==> config.mk <==
export PLATFORM = asap7
export DESIGN_NAME = drive_sequencer
export DESIGN_NICKNAME = d
export VERILOG_FILES = /design/src/rtl/drive_seq_pkg.sv /design/src/rtl/drive_seq_timer.sv /design/src/rtl/drive_sequencer.sv
export SDC_FILE = /design/constraint.sdc
export NUM_CORES = 1
export LEC_CHECK = 0
export BUFFER_PORTS_ARGS = -buffer_cell BUFx4_ASAP7_75t_R
export CORE_MARGIN = 1.2
export CORE_UTILIZATION = 55
export CORNER = BC
export DETAILED_ROUTE_END_ITERATION = 6
export GPL_ROUTABILITY_DRIVEN = 0
export PLACE_DENSITY = 0.79
export RECOVER_POWER = 50
export SKIP_CTS_REPAIR_TIMING = 1
export SYNTH_ARGS = -nofsm -noshare
export SYNTH_HDL_FRONTEND = slang
export SYNTH_SLANG_ARGS = --single-unit
==> constraint.sdc <==
# times in ps, capacitances in fF
create_clock -name clk -period 380 [get_ports clk]
set_clock_uncertainty 15 [all_clocks]
set_input_delay 19 -clock clk [delete_from_list [all_inputs] [get_ports clk]]
set_output_delay 19 -clock clk [all_outputs]
set_load 2 [all_outputs]
==> src/rtl/drive_seq_pkg.sv <==
// Shared types for the drive sequencer: state encodings, wheel-direction
// constants and the per-state output decode.
package drive_seq_pkg;

    typedef enum logic [2:0] {
        S_IDLE    = 3'd0,
        S_FORWARD = 3'd1,
        S_BRAKE   = 3'd2,
        S_REVERSE = 3'd3,
        S_TURN    = 3'd4,
        S_FAULT   = 3'd5
    } state_t;

    localparam logic FORWARDS  = 1'b1;
    localparam logic BACKWARDS = 1'b0;

    typedef struct packed {
        logic motor_en;
        logic direction;
        logic dir_l;
        logic dir_r;
    } drive_t;

    // Moore output table; IDLE and FAULT park the motors with the front sensor selected.
    function automatic drive_t drive_for(state_t s);
        drive_t d;
        d = '{1'b0, FORWARDS, FORWARDS, FORWARDS};
        case (s)
            S_FORWARD: d = '{1'b1, FORWARDS,  FORWARDS,  FORWARDS};
            S_BRAKE:   d = '{1'b0, BACKWARDS, FORWARDS,  FORWARDS};
            S_REVERSE: d = '{1'b1, BACKWARDS, BACKWARDS, BACKWARDS};
            S_TURN:    d = '{1'b1, FORWARDS,  BACKWARDS, FORWARDS};
            default:   d = '{1'b0, FORWARDS,  FORWARDS,  FORWARDS};
        endcase
        return d;
    endfunction

endpackage

==> src/rtl/drive_seq_timer.sv <==
// State timer: synchronous clear, saturating up-count, and a terminal flag
// raised when the count equals a runtime-selected limit.
module drive_seq_timer #(
    parameter int TIMER_W = 26
) (
    input  logic               clk,
    input  logic               rst,
    input  logic               clear,
    input  logic [TIMER_W-1:0] limit,
    output logic [TIMER_W-1:0] value,
    output logic               done
);

    // NOTE: sequential state is updated with non-blocking assignments only.
    always_ff @(posedge clk) begin
        if (rst) begin
            value <= '0;
        end else if (clear) begin
            value <= '0;
        end else if (value != '1) begin
            value <= value + TIMER_W'(1);
        end
    end

    assign done = (value == limit);

endmodule

==> src/rtl/drive_sequencer.sv <==
// Bump-and-turn drive sequencer (FORWARD/BRAKE/REVERSE/TURN) with registered outputs.
// Optional retry limit with FAULT state: define DRIVE_SEQ_RETRY_LIMIT_EN.
module drive_sequencer
    import drive_seq_pkg::*;
#(
    parameter int STOP_CYCLES    = 50_000,
    parameter int REVERSE_CYCLES = 25_000_000,
    parameter int TURN_CYCLES    = 12_500_000,
    parameter int TIMER_W        = 26,
    parameter int MAX_RETRIES    = 4
) (
    input  logic       clk,
    input  logic       rst,
    input  logic       start,
    input  logic       halt,
    input  logic       col_ok,
    output logic       direction,
    output logic       motor_en,
    output logic       motor_dir_l,
    output logic       motor_dir_r,
    output logic       busy,
    output logic       fault,
    output logic [2:0] state_dbg
);

    localparam logic [TIMER_W-1:0] STOP_LAST = TIMER_W'(STOP_CYCLES - 1);
    localparam logic [TIMER_W-1:0] STOP_MIN  = TIMER_W'(STOP_CYCLES);
    localparam logic [TIMER_W-1:0] REV_LAST  = TIMER_W'(REVERSE_CYCLES - 1);
    localparam logic [TIMER_W-1:0] TURN_LAST = TIMER_W'(TURN_CYCLES - 1);

    if (STOP_CYCLES < 1 || REVERSE_CYCLES < 1 || TURN_CYCLES < 1 || MAX_RETRIES < 1 ||
        (longint'(STOP_CYCLES)    >> TIMER_W) != 0 ||
        (longint'(REVERSE_CYCLES) >> TIMER_W) != 0 ||
        (longint'(TURN_CYCLES)    >> TIMER_W) != 0) begin : g_bad_params
        $error("drive_sequencer: cycle counts must satisfy 1 <= N < 2**TIMER_W");
    end

    state_t             state;
    state_t             next_state;
    drive_t             drive_q;
    logic               busy_q;
    logic [TIMER_W-1:0] timer;
    logic [TIMER_W-1:0] limit;
    logic               timer_done;
    logic               retry_hit;

    // FORWARD shares the TURN limit: a full TURN_CYCLES of clear driving forgives past retries.
    always_comb begin
        case (state)
            S_BRAKE:   limit = STOP_LAST;
            S_REVERSE: limit = REV_LAST;
            default:   limit = TURN_LAST;
        endcase
    end

    drive_seq_timer #(.TIMER_W(TIMER_W)) u_timer (
        .clk   (clk),
        .rst   (rst),
        .clear (next_state != state),
        .limit (limit),
        .value (timer),
        .done  (timer_done)
    );

`ifdef DRIVE_SEQ_RETRY_LIMIT_EN
    localparam int RETRY_W = $clog2(MAX_RETRIES + 1);

    logic [RETRY_W-1:0] retries;
    logic [RETRY_W-1:0] retry_base;
    logic [RETRY_W-1:0] retry_inc;
    logic               fault_q;

    assign retry_base = (state == S_FORWARD && timer_done) ? '0 : retries;
    assign retry_inc  = retry_base + RETRY_W'(1);
    assign retry_hit  = (retry_inc == RETRY_W'(MAX_RETRIES));

    always_ff @(posedge clk) begin
        if (rst || state == S_IDLE) begin
            retries <= '0;
        end else if (state == S_FORWARD && !halt) begin
            if (!col_ok)         retries <= retry_inc;
            else if (timer_done) retries <= '0;
        end
    end

    always_ff @(posedge clk) begin
        if (rst) fault_q <= 1'b0;
        else     fault_q <= (next_state == S_FAULT);
    end

    assign fault = fault_q;
`else
    assign retry_hit = 1'b0;
    assign fault     = 1'b0;
`endif

    // NOTE: every always_comb output gets a default first so no latch is inferred.
    always_comb begin
        next_state = state;
        case (state)
            S_IDLE:    if (start) next_state = S_FORWARD;
            S_FORWARD: if (!col_ok) next_state = retry_hit ? S_FAULT : S_BRAKE;
            S_BRAKE:   if (timer_done) next_state = S_REVERSE;
            S_REVERSE: if (timer_done || (!col_ok && timer >= STOP_MIN)) next_state = S_TURN;
            S_TURN:    if (timer_done) next_state = S_FORWARD;
            S_FAULT:   next_state = S_FAULT;
            default:   next_state = S_IDLE;
        endcase
        if (halt) next_state = S_IDLE;
    end

    always_ff @(posedge clk) begin
        if (rst) begin
            state   <= S_IDLE;
            drive_q <= drive_for(S_IDLE);
            busy_q  <= 1'b0;
        end else begin
            state   <= next_state;
            drive_q <= drive_for(next_state);
            busy_q  <= (next_state != S_IDLE);
        end
    end

    assign motor_en    = drive_q.motor_en;
    assign direction   = drive_q.direction;
    assign motor_dir_l = drive_q.dir_l;
    assign motor_dir_r = drive_q.dir_r;
    assign busy        = busy_q;
    assign state_dbg   = state;

endmodule

==> flow_metrics.py, run 1 <==
metrics = {
    "status": {
        "status": "completed",
    },
    "routing": {
        "drc_errors": 0,
        "routed_wire_length_per_instance_um": 1.507,
        "dr.first_iter.drc_count": 16,
        "vias": 1838,
        "avgViaCountPerCell": 6.427,
        "detail_route.wirelength_um": 431,
        "final_antenna_violating_net_count": 0,
        "drt_pre_antenna_iters": 2,
    },
    "die": {
        "ports": 14,
        "dieArea_sq_um": 95.77,
        "placeableCoreArea_sq_um": 51.55,
        "chipWidth_um": 9.786,
        "num_rows": 26,
        "effective_utilization_at_floorplan_pct": 58.20,
        "die_y_um": 9.786,
    },
    "cells_and_area": {
        "flow.area_growth_from_synthesis_pct": 9.231,
        "fin_nets": 238,
        "layout-drive-gt1-share_pct": 38.89,
        "finish.utilization_pct": 63.57,
        "n_fill_cell": 264,
        "diodes": 0,
    },
    "sta": {
        "setup_total_negative_slack_ps": 0,
        "finalSetupViolations": 0,
        "period_minus_slack_ps": 349.3,
        "worst_pin_slew_ps": 115.1,
        "final-max-slew-violation-count": 0,
        "timing.slew.headroom_pct": 64.03,
        "finalHoldViolations": 0,
        "hold_ws_ps": 5.117,
        "timing.fmax_mhz": 2863,
        "timing.final.crit_share_pct": 91.92,
        "postLayoutSetupSlackWorst_ps": 30.69,
        "setup_repair_after_global_routing_missed_its_margin": "no",
    },
    "clocking": {
        "tritoncts_num_sinks": 34,
        "clockRootBuffer": "BUFx2_ASAP7_75t_R",
        "insertion_delay_ps": 39,
        "clk_transition_reported_paths_ps": 26,
        "htree_levels": 2,
        "cts-buffers-inserted": 5,
        "cts_tree": "done",
        "cts-root-to-sink-buffers": 2,
    },
    "grt": {
        "grt_pass1_wl_um": 747,
        "grt_usage_pct": 5.887,
        "grt_start_max_net_pins": 27,
        "first_global_vias": 1697,
        "grt_overflow": 0,
    },
    "power_and_ir_drop": {
        "total_chip_power_uw": 299.5,
        "leakage_nw": 20.27,
        "power_per_cell_area_nw_per_um2": 9137,
        "ir_drop_mv": 2.298,
    },
    "setup_path": {
        "critical_path_buf_inv_count": 2,
        "cp.required_ps": 395,
        "critical_path_peak_fanout": 26,
        "worst-endpoint-arrival_ps": 364,
        "worstPathCellList": "INVx1, AND3x1, AO32x1, AND4x2, OR3x1, AO221x1, OR5x1, BUFx6f, AOI211x1",
        "critPathSlowestCell": "DFFHQNx1_ASAP7_75t_R",
        "startpoint_type": "register",
        "critical-path-top-delay-family": "simple AND/OR/NAND/NOR gates",
        "max_stage_delay_ps": 58,
        "critPathKind": "reg -> reg",
        "cp-end-kind": "register",
    },
    "synth": {
        "syn_inst": 218,
        "area_of_the_mapped_netlist_sq_um": 30.01,
        "postSynthNetCount": 223,
        "synth_cell_type_count": 40,
        "yosys_warn_count": 1,
        "postSynth.topFlopCell": "DFFHQNx1_ASAP7_75t_R",
        "postSynthRegisterBits": 34,
        "synthTopCellsByCount": "DFFHQNx1_ASAP7_75t_R (34), NOR2x2_ASAP7_75t_R (20), INVx1_ASAP7_75t_R (19)",
        "synth_seq_area_share_pct": 33.04,
        "synthesis.area_per_instance_sq_um": 0.1376,
        "synth_largest_type_area_fraction_pct": 33.04,
        "post-synth-top-area-cell": "DFFHQNx1_ASAP7_75t_R",
        "synth_area_leaders": "DFFHQNx1_ASAP7_75t_R (33%), NOR2x2_ASAP7_75t_R (9.7%), XNOR2x2_ASAP7_75t_R (9.1%)",
        "synthArstFlopShare_pct": 0,
        "yosys.cell_count.top_type": "DFFHQNx1_ASAP7_75t_R",
    },
    "placed_design": {
        "detailedPlace.worstSlack_ps": 75.26,
        "placement.io_buffers": 12,
        "dpl.hpwl_um": 319.1,
    },
    "min_path": {
        "hold_path.class": "in -> reg",
    },
    "job": {
        "maxCapViolCount": 0,
    },
}
==> worst paths after layout <==
path,from,end,slack [ps],depth (start not counted)
worst max-delay path,state_dbg[1]$_SDFF_PP0_,u_timer.value[20]$_SDFFE_PP0P_,31,9
worst min-delay path,rst,motor_en$_SDFF_PP0_,5,4
worst max register to register,state_dbg[1]$_SDFF_PP0_,u_timer.value[20]$_SDFFE_PP0P_,31,9
worst min register to register,u_timer.value[20]$_SDFFE_PP0P_,u_timer.value[20]$_SDFFE_PP0P_,32,1
==> cell type report <==
type / count / area, sq um / share of cell area [%]
inverter: 22 / 0.9623 / 2.936
timing repair buffer: 17 / 1.662 / 5.071
sequential: 34 / 9.914 / 30.25
multi-input combinational: 152 / 17.53 / 53.47
tie: 1 / 0.04374 / 0.1335
clock buffer: 8 / 1.152 / 3.514
tap: 52 / 1.516 / 4.626
==> placed cells by master (no fill, tap or decap), drive strengths merged <==
| cell | Yosys | routed |
|---|---|---|
| AND3 | 10 | 10 |
| XOR2 | 4 | 4 |
| XNOR2 | 17 | 17 |
| NAND2 | 5 | 5 |
| AOI221 | 1 | 1 |
| NOR3 | 4 | 4 |
| OAI21 | 1 | 1 |
| AOI211 | 1 | 1 |
| OR2 | 9 | 9 |
| AO21 | 4 | 4 |
| TIELO | 1 | 1 |
| OR4 | 9 | 9 |
| NOR2 | 33 | 33 |
| OR5 | 4 | 4 |
| AO32 | 1 | 1 |
| NAND3 | 1 | 1 |
| INV | 22 | 22 |
| AO221 | 1 | 1 |
| OR3 | 17 | 17 |
| AND4 | 4 | 4 |
| AND5 | 3 | 3 |
| AND2 | 6 | 6 |
| OA21 | 6 | 6 |
| OA31 | 1 | 1 |
| BUF | 9 | 25 |
| AO22 | 1 | 1 |
| OA211 | 1 | 1 |
| OA22 | 2 | 2 |
| DFFHQN | 34 | 34 |
| AOI21 | 6 | 6 |
==> metal layers <==
layer / routed length [um] / share of wire, % / track usage (%)
M7: 0 / 0 / 0
M6: 0 / 0 / 0
M5: 11 / 2.6 / 1.555
M4: 29 / 6.7 / 1.957
M3: 207 / 48 / 11.18
M2: 182 / 42 / 13.90
==> registers in the layout (all words and copies together), names as in the netlist <==
register	flops
u_timer.value	26
state_dbg	3
busy	1
direction	1
motor_dir_l	1
motor_dir_r	1
motor_en	1
==> report_power, final <==
part | switching [mW] | internal [mW] | leakage [nW]
Combinational | 0.0198 | 0.0135 | 13.8
Clock | 0.0496 | 0.0766 | 0.989
Sequential | 0.00227 | 0.138 | 5.47
Total | 0.0718 | 0.228 | 20.3
==> stage by stage <==
stage / cells / instance area, sq um
after floorplan: 218 / 30.01
after global placement: 274 / 31.65
after detailed placement: 274 / 31.65
after CTS: 282 / 32.81
after global routing: 286 / 32.78
final: 286 / 32.78
==> worst reg2reg max path: cells and delay by family (launching register included) <==
family,cells,stage delay [ps]
compound gates,3,109
simple gates,4,106
flops,1,58
buf+inv,2,52
==> cell families after synthesis <==
kind of cell           count (synthesis)  synth area share [%]
AO/OA/AOI/OAI                         26                 10.64
XOR/XNOR                              21                 11.22
buffers and inverters                 31                 7.726
flip-flops                            34                 33.04
other                                  1                0.1458
AND/OR/NAND/NOR                      105                 37.22
Power figures use the tool's default switching activity.
==> run 2: changes to the inputs <==
--- a/config.mk
+++ b/config.mk
@@ -5,13 +5,12 @@
 export SDC_FILE = /design/constraint.sdc
 export NUM_CORES = 1
 export LEC_CHECK = 0
-export BUFFER_PORTS_ARGS = -buffer_cell BUFx4_ASAP7_75t_R
 export CORE_MARGIN = 1.2
 export CORE_UTILIZATION = 55
 export CORNER = BC
 export DETAILED_ROUTE_END_ITERATION = 6
-export GPL_ROUTABILITY_DRIVEN = 0
-export PLACE_DENSITY = 0.79
+export DONT_BUFFER_PORTS = 1
+export PLACE_DENSITY = 0.77
 export RECOVER_POWER = 50
 export SKIP_CTS_REPAIR_TIMING = 1
 export SYNTH_ARGS = -nofsm -noshare
==> run 2 against run 1 <==
Net effect:
- cell area down 2.4%
- power decreased by 0.64%
- sequential share of layout area up 0.73 points
- critical path type unchanged
- critical endpoint unchanged
- largest cell class unchanged
==> flow_metrics.py, run 2 (synthesized netlist as in run 1, its figures left out) <==
metrics = {
    "setup_path": {
        "critical_path_peak_fanout": 26,
        "critPathSlowestCell": "DFFHQNx1_ASAP7_75t_R",
        "max_stage_delay_ps": 58,
        "cp-end-kind": "register",
        "startpoint_type": "register",
        "critPathKind": "reg -> reg",
        "cp.required_ps": 395,
        "worst-endpoint-arrival_ps": 369,
        "worstPathCellList": "INVx1, AND5x1, AO22x1, AND4x2, OR3x1, AO221x1, OR5x1, BUFx6f, AOI211x1",
    },
    "cells_and_area": {
        "layout-drive-gt1-share_pct": 37.12,
        "fin_nets": 233,
        "final_common_cell": "DFFHQNx1_ASAP7_75t_R",
        "flow.area_growth_from_synthesis_pct": 6.656,
        "diodes": 0,
        "top_register": "u_timer.value",
        "most-common-layout-cells": "DFFHQNx1_ASAP7_75t_R (34), INVx1_ASAP7_75t_R (22), OR3x1_ASAP7_75t_R (17), NOR2x1_ASAP7_75t_R (17), XNOR2x2_ASAP7_75t_R (17)",
        "largest_register_ffs": 26,
    },
    "sta": {
        "final-max-slew-violation-count": 0,
        "finalHoldViolations": 0,
        "timing.final.crit_share_pct": 93.21,
        "setup_total_negative_slack_ps": 0,
        "timing.slew.headroom_pct": 66.54,
        "hold_ws_ps": 2.037,
        "finalSetupViolations": 0,
        "period_minus_slack_ps": 354.2,
        "worst_pin_slew_ps": 107.1,
        "timing.fmax_mhz": 2823,
        "setup_repair_after_global_routing_missed_its_margin": "no",
    },
    "placed_design": {
        "dpl.hpwl_um": 313.9,
        "placement.io_buffers": 0,
        "gpl.final_weighted_congestion": 0.5387,
    },
    "status": {
        "status": "completed",
    },
    "routing": {
        "avgViaCountPerCell": 6.587,
        "detail_route.wirelength_um": 440,
        "dr.first_iter.drc_count": 37,
        "drt_pre_antenna_iters": 4,
        "vias": 1851,
        "drc_errors": 0,
        "routed_wire_length_per_instance_um": 1.566,
        "final_antenna_violating_net_count": 0,
    },
    "clocking": {
        "insertion_delay_ps": 39,
        "clk_transition_reported_paths_ps": 27,
        "htree_levels": 2,
        "cts_tree": "done",
        "cts-buffers-inserted": 5,
        "clockRootBuffer": "BUFx2_ASAP7_75t_R",
        "tritoncts_num_sinks": 34,
        "cts-root-to-sink-buffers": 2,
    },
    "die": {
        "die_y_um": 9.786,
        "chipWidth_um": 9.786,
        "ports": 14,
        "num_rows": 26,
        "placeableCoreArea_sq_um": 51.55,
        "effective_utilization_at_floorplan_pct": 58.20,
        "dieArea_sq_um": 95.77,
    },
    "grt": {
        "first_global_vias": 1685,
        "grt_usage_pct": 5.731,
        "grt_pass1_wl_um": 730,
        "grt_start_max_net_pins": 27,
        "grt_overflow": 0,
    },
    "power_and_ir_drop": {
        "ir_drop_mv": 2.276,
        "power_per_cell_area_nw_per_um2": 9298,
        "leakage_nw": 19.27,
    },
    "min_path": {
        "hold_path.class": "in -> reg",
    },
    "job": {
        "maxCapViolCount": 0,
    },
}
## run 2: changes by cell type in the layout (fill, tap and decap cells not counted)
cell / change
BUFx4_ASAP7_75t_R: -12
NOR2x2_ASAP7_75t_R: -1
BUFx2_ASAP7_75t_R: +7
NOR2x1_ASAP7_75t_R: +1
## run 2: power breakdown
group | leakage, nW | switching, mW | internal, mW
clock network | 0.989 | 0.0502 | 0.0767
registers | 5.47 | 0.00224 | 0.138
logic | 12.8 | 0.0188 | 0.0121
total | 19.3 | 0.0712 | 0.226
## run 2: metrics by stage
stage	instances	worst slack [ps]	power (mW)	util [%]	instance area [sq um]
detailed placement	262	71.77	0.1747	59.02	30.43
global route	281	34.50	0.3032	62.08	32.00
global placement	262	74.87	0.1747	59.02	30.43
finish	281	25.82	0.2976	62.08	32.00
floorplan	218	92.91	0.1798	-	30.01
CTS	270	66.63	0.2963	61.26	31.58
## run 2: critical path, delay by kind of cell, from the launching register on
kind | cells | cell delay, ps
DFF | 1 | 58
and+or+nand+nor | 4 | 112
buffers and inverters | 2 | 56
AOI/OAI and AO/OA | 3 | 70
## run 2: final timing paths
| check | startpoint | end | slack, ps | depth (start not counted) |
|---|---|---|---|---|
| hold reg to reg | u_timer.value[11]$_SDFFE_PP0P_ | u_timer.value[11]$_SDFFE_PP0P_ | 32 | 1 |
| hold / removal | halt | busy$_SDFF_PP0_ | 2 | 4 |
| setup reg to reg | state_dbg[1]$_SDFF_PP0_ | u_timer.value[20]$_SDFFE_PP0P_ | 26 | 9 |
| setup / recovery | state_dbg[1]$_SDFF_PP0_ | u_timer.value[20]$_SDFFE_PP0P_ | 26 | 9 |
## run 2: final cells by class
type / instances / area, sq um
Clock buffer: 8 / 1.152
Multi-Input combinational cell: 152 / 17.47
Tie cell: 1 / 0.04374
Inverter: 22 / 0.9623
Fill cell: 275 / 19.55
Sequential cell: 34 / 9.914
Timing Repair Buffer: 12 / 0.9477
Tap cell: 52 / 1.516
## run 2: metal layers
layer  up-vias  track usage [%]  wire length, um  share of wire [%]
M1         757                -                -                  -
M2         994            13.38              179                 41
M3          82            10.95              216                 49
M4          18            1.790               28                6.4
M5           0            1.685               17                3.9
M6           0                0                0                  0
M7           -                0                0                  0
==> run 3: changes to the inputs <==
--- a/config.mk
+++ b/config.mk
@@ -12,6 +12,7 @@
 export DONT_BUFFER_PORTS = 1
 export PLACE_DENSITY = 0.77
 export RECOVER_POWER = 50
+export REMOVE_ABC_BUFFERS = 1
 export SKIP_CTS_REPAIR_TIMING = 1
 export SYNTH_ARGS = -nofsm -noshare
 export SYNTH_HDL_FRONTEND = slang
==> run 3 against run 2 <==
Net effect:
- non-clock buffer count down 1
- cell count down 0.71%
- first-iteration DRC count fell by 2.7%
- register-to-register slack about the same
- clock-buffer cell count decreased by 1
- worst hold slack better by 0.088 ps
- power is 9.5% lower
- core utilization decreased by 0.76 points
- cell area decreased by 1.2%
- critical path depth stayed put
- wire length decreased by 1.8%
- critical path type unchanged
==> flow_metrics.py, run 3 (synthesized netlist as in run 1, its figures left out) <==
metrics = {
    "placed_design": {
        "placed_area_sq_um": 30.43,
        "gpl.final_weighted_congestion": 0.5467,
        "dpl.hpwl_um": 311.3,
        "placement.io_buffers": 0,
        "place.detailed.instances": 262,
    },
    "routing": {
        "vias": 1852,
        "routed_wire_length_per_instance_um": 1.548,
        "drt_pre_antenna_iters": 2,
        "dr.first_iter.drc_count": 36,
        "final_antenna_violating_net_count": 0,
        "detail_route.wirelength_um": 432,
        "avgViaCountPerCell": 6.638,
        "drc_errors": 0,
    },
    "sta": {
        "worst_pin_slew_ps": 108.6,
        "timing.fmax_mhz": 2830,
        "timing.final.crit_share_pct": 92.98,
        "timing.slew.headroom_pct": 66.07,
        "finalHoldViolations": 0,
        "setup_repair_after_global_routing_missed_its_margin": "no",
        "final-max-slew-violation-count": 0,
        "finalSetupViolations": 0,
        "hold_ws_ps": 2.125,
        "period_minus_slack_ps": 353.3,
    },
    "cells_and_area": {
        "multi_input_comb_area_sq_um": 17.47,
        "fin_nets": 232,
        "layout-drive-gt1-share_pct": 36.56,
        "final_common_cell": "DFFHQNx1_ASAP7_75t_R",
        "diodes": 0,
        "most-common-layout-cells": "DFFHQNx1_ASAP7_75t_R (34), INVx1_ASAP7_75t_R (22), OR3x1_ASAP7_75t_R (17), NOR2x1_ASAP7_75t_R (17), XNOR2x2_ASAP7_75t_R (17)",
        "top_register": "u_timer.value",
        "seq_area_sq_um": 9.914,
        "largest_register_ffs": 26,
        "flow.area_growth_from_synthesis_pct": 5.344,
        "layout.cells.non_filler": 279,
        "fin_area_sq_um": 31.61,
        "n_fill_cell": 268,
        "finish.utilization_pct": 61.31,
    },
    "status": {
        "status": "completed",
    },
    "job": {
        "maxCapViolCount": 0,
    },
    "clocking": {
        "cts-buffers-inserted": 5,
        "clockRootBuffer": "BUFx2_ASAP7_75t_R",
        "tritoncts_num_sinks": 34,
        "insertion_delay_ps": 38,
        "htree_levels": 2,
        "cts-root-to-sink-buffers": 2,
        "cts_tree": "done",
        "clk_transition_reported_paths_ps": 24,
    },
    "setup_path": {
        "cp-end-kind": "register",
        "critical_path_peak_fanout": 26,
        "critical-path-top-delay-family": "simple AND/OR/NAND/NOR gates",
        "cp.required_ps": 391,
        "worstPathCellList": "INVx1, AND5x1, AO22x1, AND4x2, OR3x1, AO221x1, OR5x1, BUFx6f, AOI221x1",
        "critPathSlowestCell": "DFFHQNx1_ASAP7_75t_R",
        "max_stage_delay_ps": 57,
        "worst-endpoint-arrival_ps": 364,
        "critical_path_buf_inv_count": 2,
        "critPathKind": "reg -> reg",
        "startpoint_type": "register",
    },
    "power_and_ir_drop": {
        "ir_drop_mv": 1.524,
        "leakage_nw": 18.91,
        "total_chip_power_uw": 269.3,
        "power_per_cell_area_nw_per_um2": 8521,
    },
    "grt": {
        "grt_usage_pct": 5.719,
        "grt_pass1_wl_um": 730,
        "grt_start_max_net_pins": 27,
        "grt_overflow": 0,
        "first_global_vias": 1701,
    },
    "die": {
        "ports": 14,
        "dieArea_sq_um": 95.77,
        "effective_utilization_at_floorplan_pct": 58.20,
        "chipWidth_um": 9.786,
        "placeableCoreArea_sq_um": 51.55,
        "num_rows": 26,
        "die_y_um": 9.786,
    },
    "min_path": {
        "hold_path.class": "in -> reg",
    },
}
[run 3: path summary, 6_finish.rpt]
check / slack (ps) / endpoint / cells after the start / startpoint
hold reg to reg: 32 / u_timer.value[20]$_SDFFE_PP0P_ / 1 / u_timer.value[20]$_SDFFE_PP0P_
setup / recovery: 27 / u_timer.value[11]$_SDFFE_PP0P_ / 9 / state_dbg[1]$_SDFF_PP0_
hold / removal: 2 / busy$_SDFF_PP0_ / 4 / halt
setup reg to reg: 27 / u_timer.value[11]$_SDFFE_PP0P_ / 9 / state_dbg[1]$_SDFF_PP0_
[run 3: cell type report]
| class | instances | area share, % |
|---|---|---|
| Sequential cell | 34 | 31.37 |
| Clock buffer | 7 | 2.629 |
| Inverter | 22 | 3.044 |
| Tie cell | 1 | 0.1384 |
| Timing Repair Buffer | 11 | 2.768 |
| Multi-Input combinational cell | 152 | 55.26 |
| Tap cell | 52 | 4.797 |
[run 3: routing by layer]
layer | up-vias | wire length, um | track usage (%)
M3 | 71 | 209 | 10.73
M7 | - | 0 | 0
M6 | 0 | 0 | 0
M1 | 754 | - | -
M2 | 1011 | 181 | 13.08
M5 | 0 | 15 | 2.117
M4 | 16 | 26 | 1.957
[run 3: per-stage QoR]
| stage | setup slack [ps] | setup TNS [ps] |
|---|---|---|
| detailed placement | 73.52 | 0 |
| finish | 26.69 | 0 |
| global placement | 75.22 | 0 |
| floorplan | -6.030 | -11.36 |
| global route | 35.71 | 0 |
| CTS | 68.17 | 0 |
[run 3: power by group]
group	switching, mW	internal, mW
Combinational	0.0188	0.0119
Clock	0.0456	0.0532
Sequential	0.00224	0.138
Total	0.0667	0.203
[run 3: tightest hold or removal path, stage by stage]
cell and delay [ps]:
BUFx2_ASAP7_75t_R 13, AOI21x1_ASAP7_75t_R 8, OA21x2_ASAP7_75t_R 16, BUFx2_ASAP7_75t_R 12
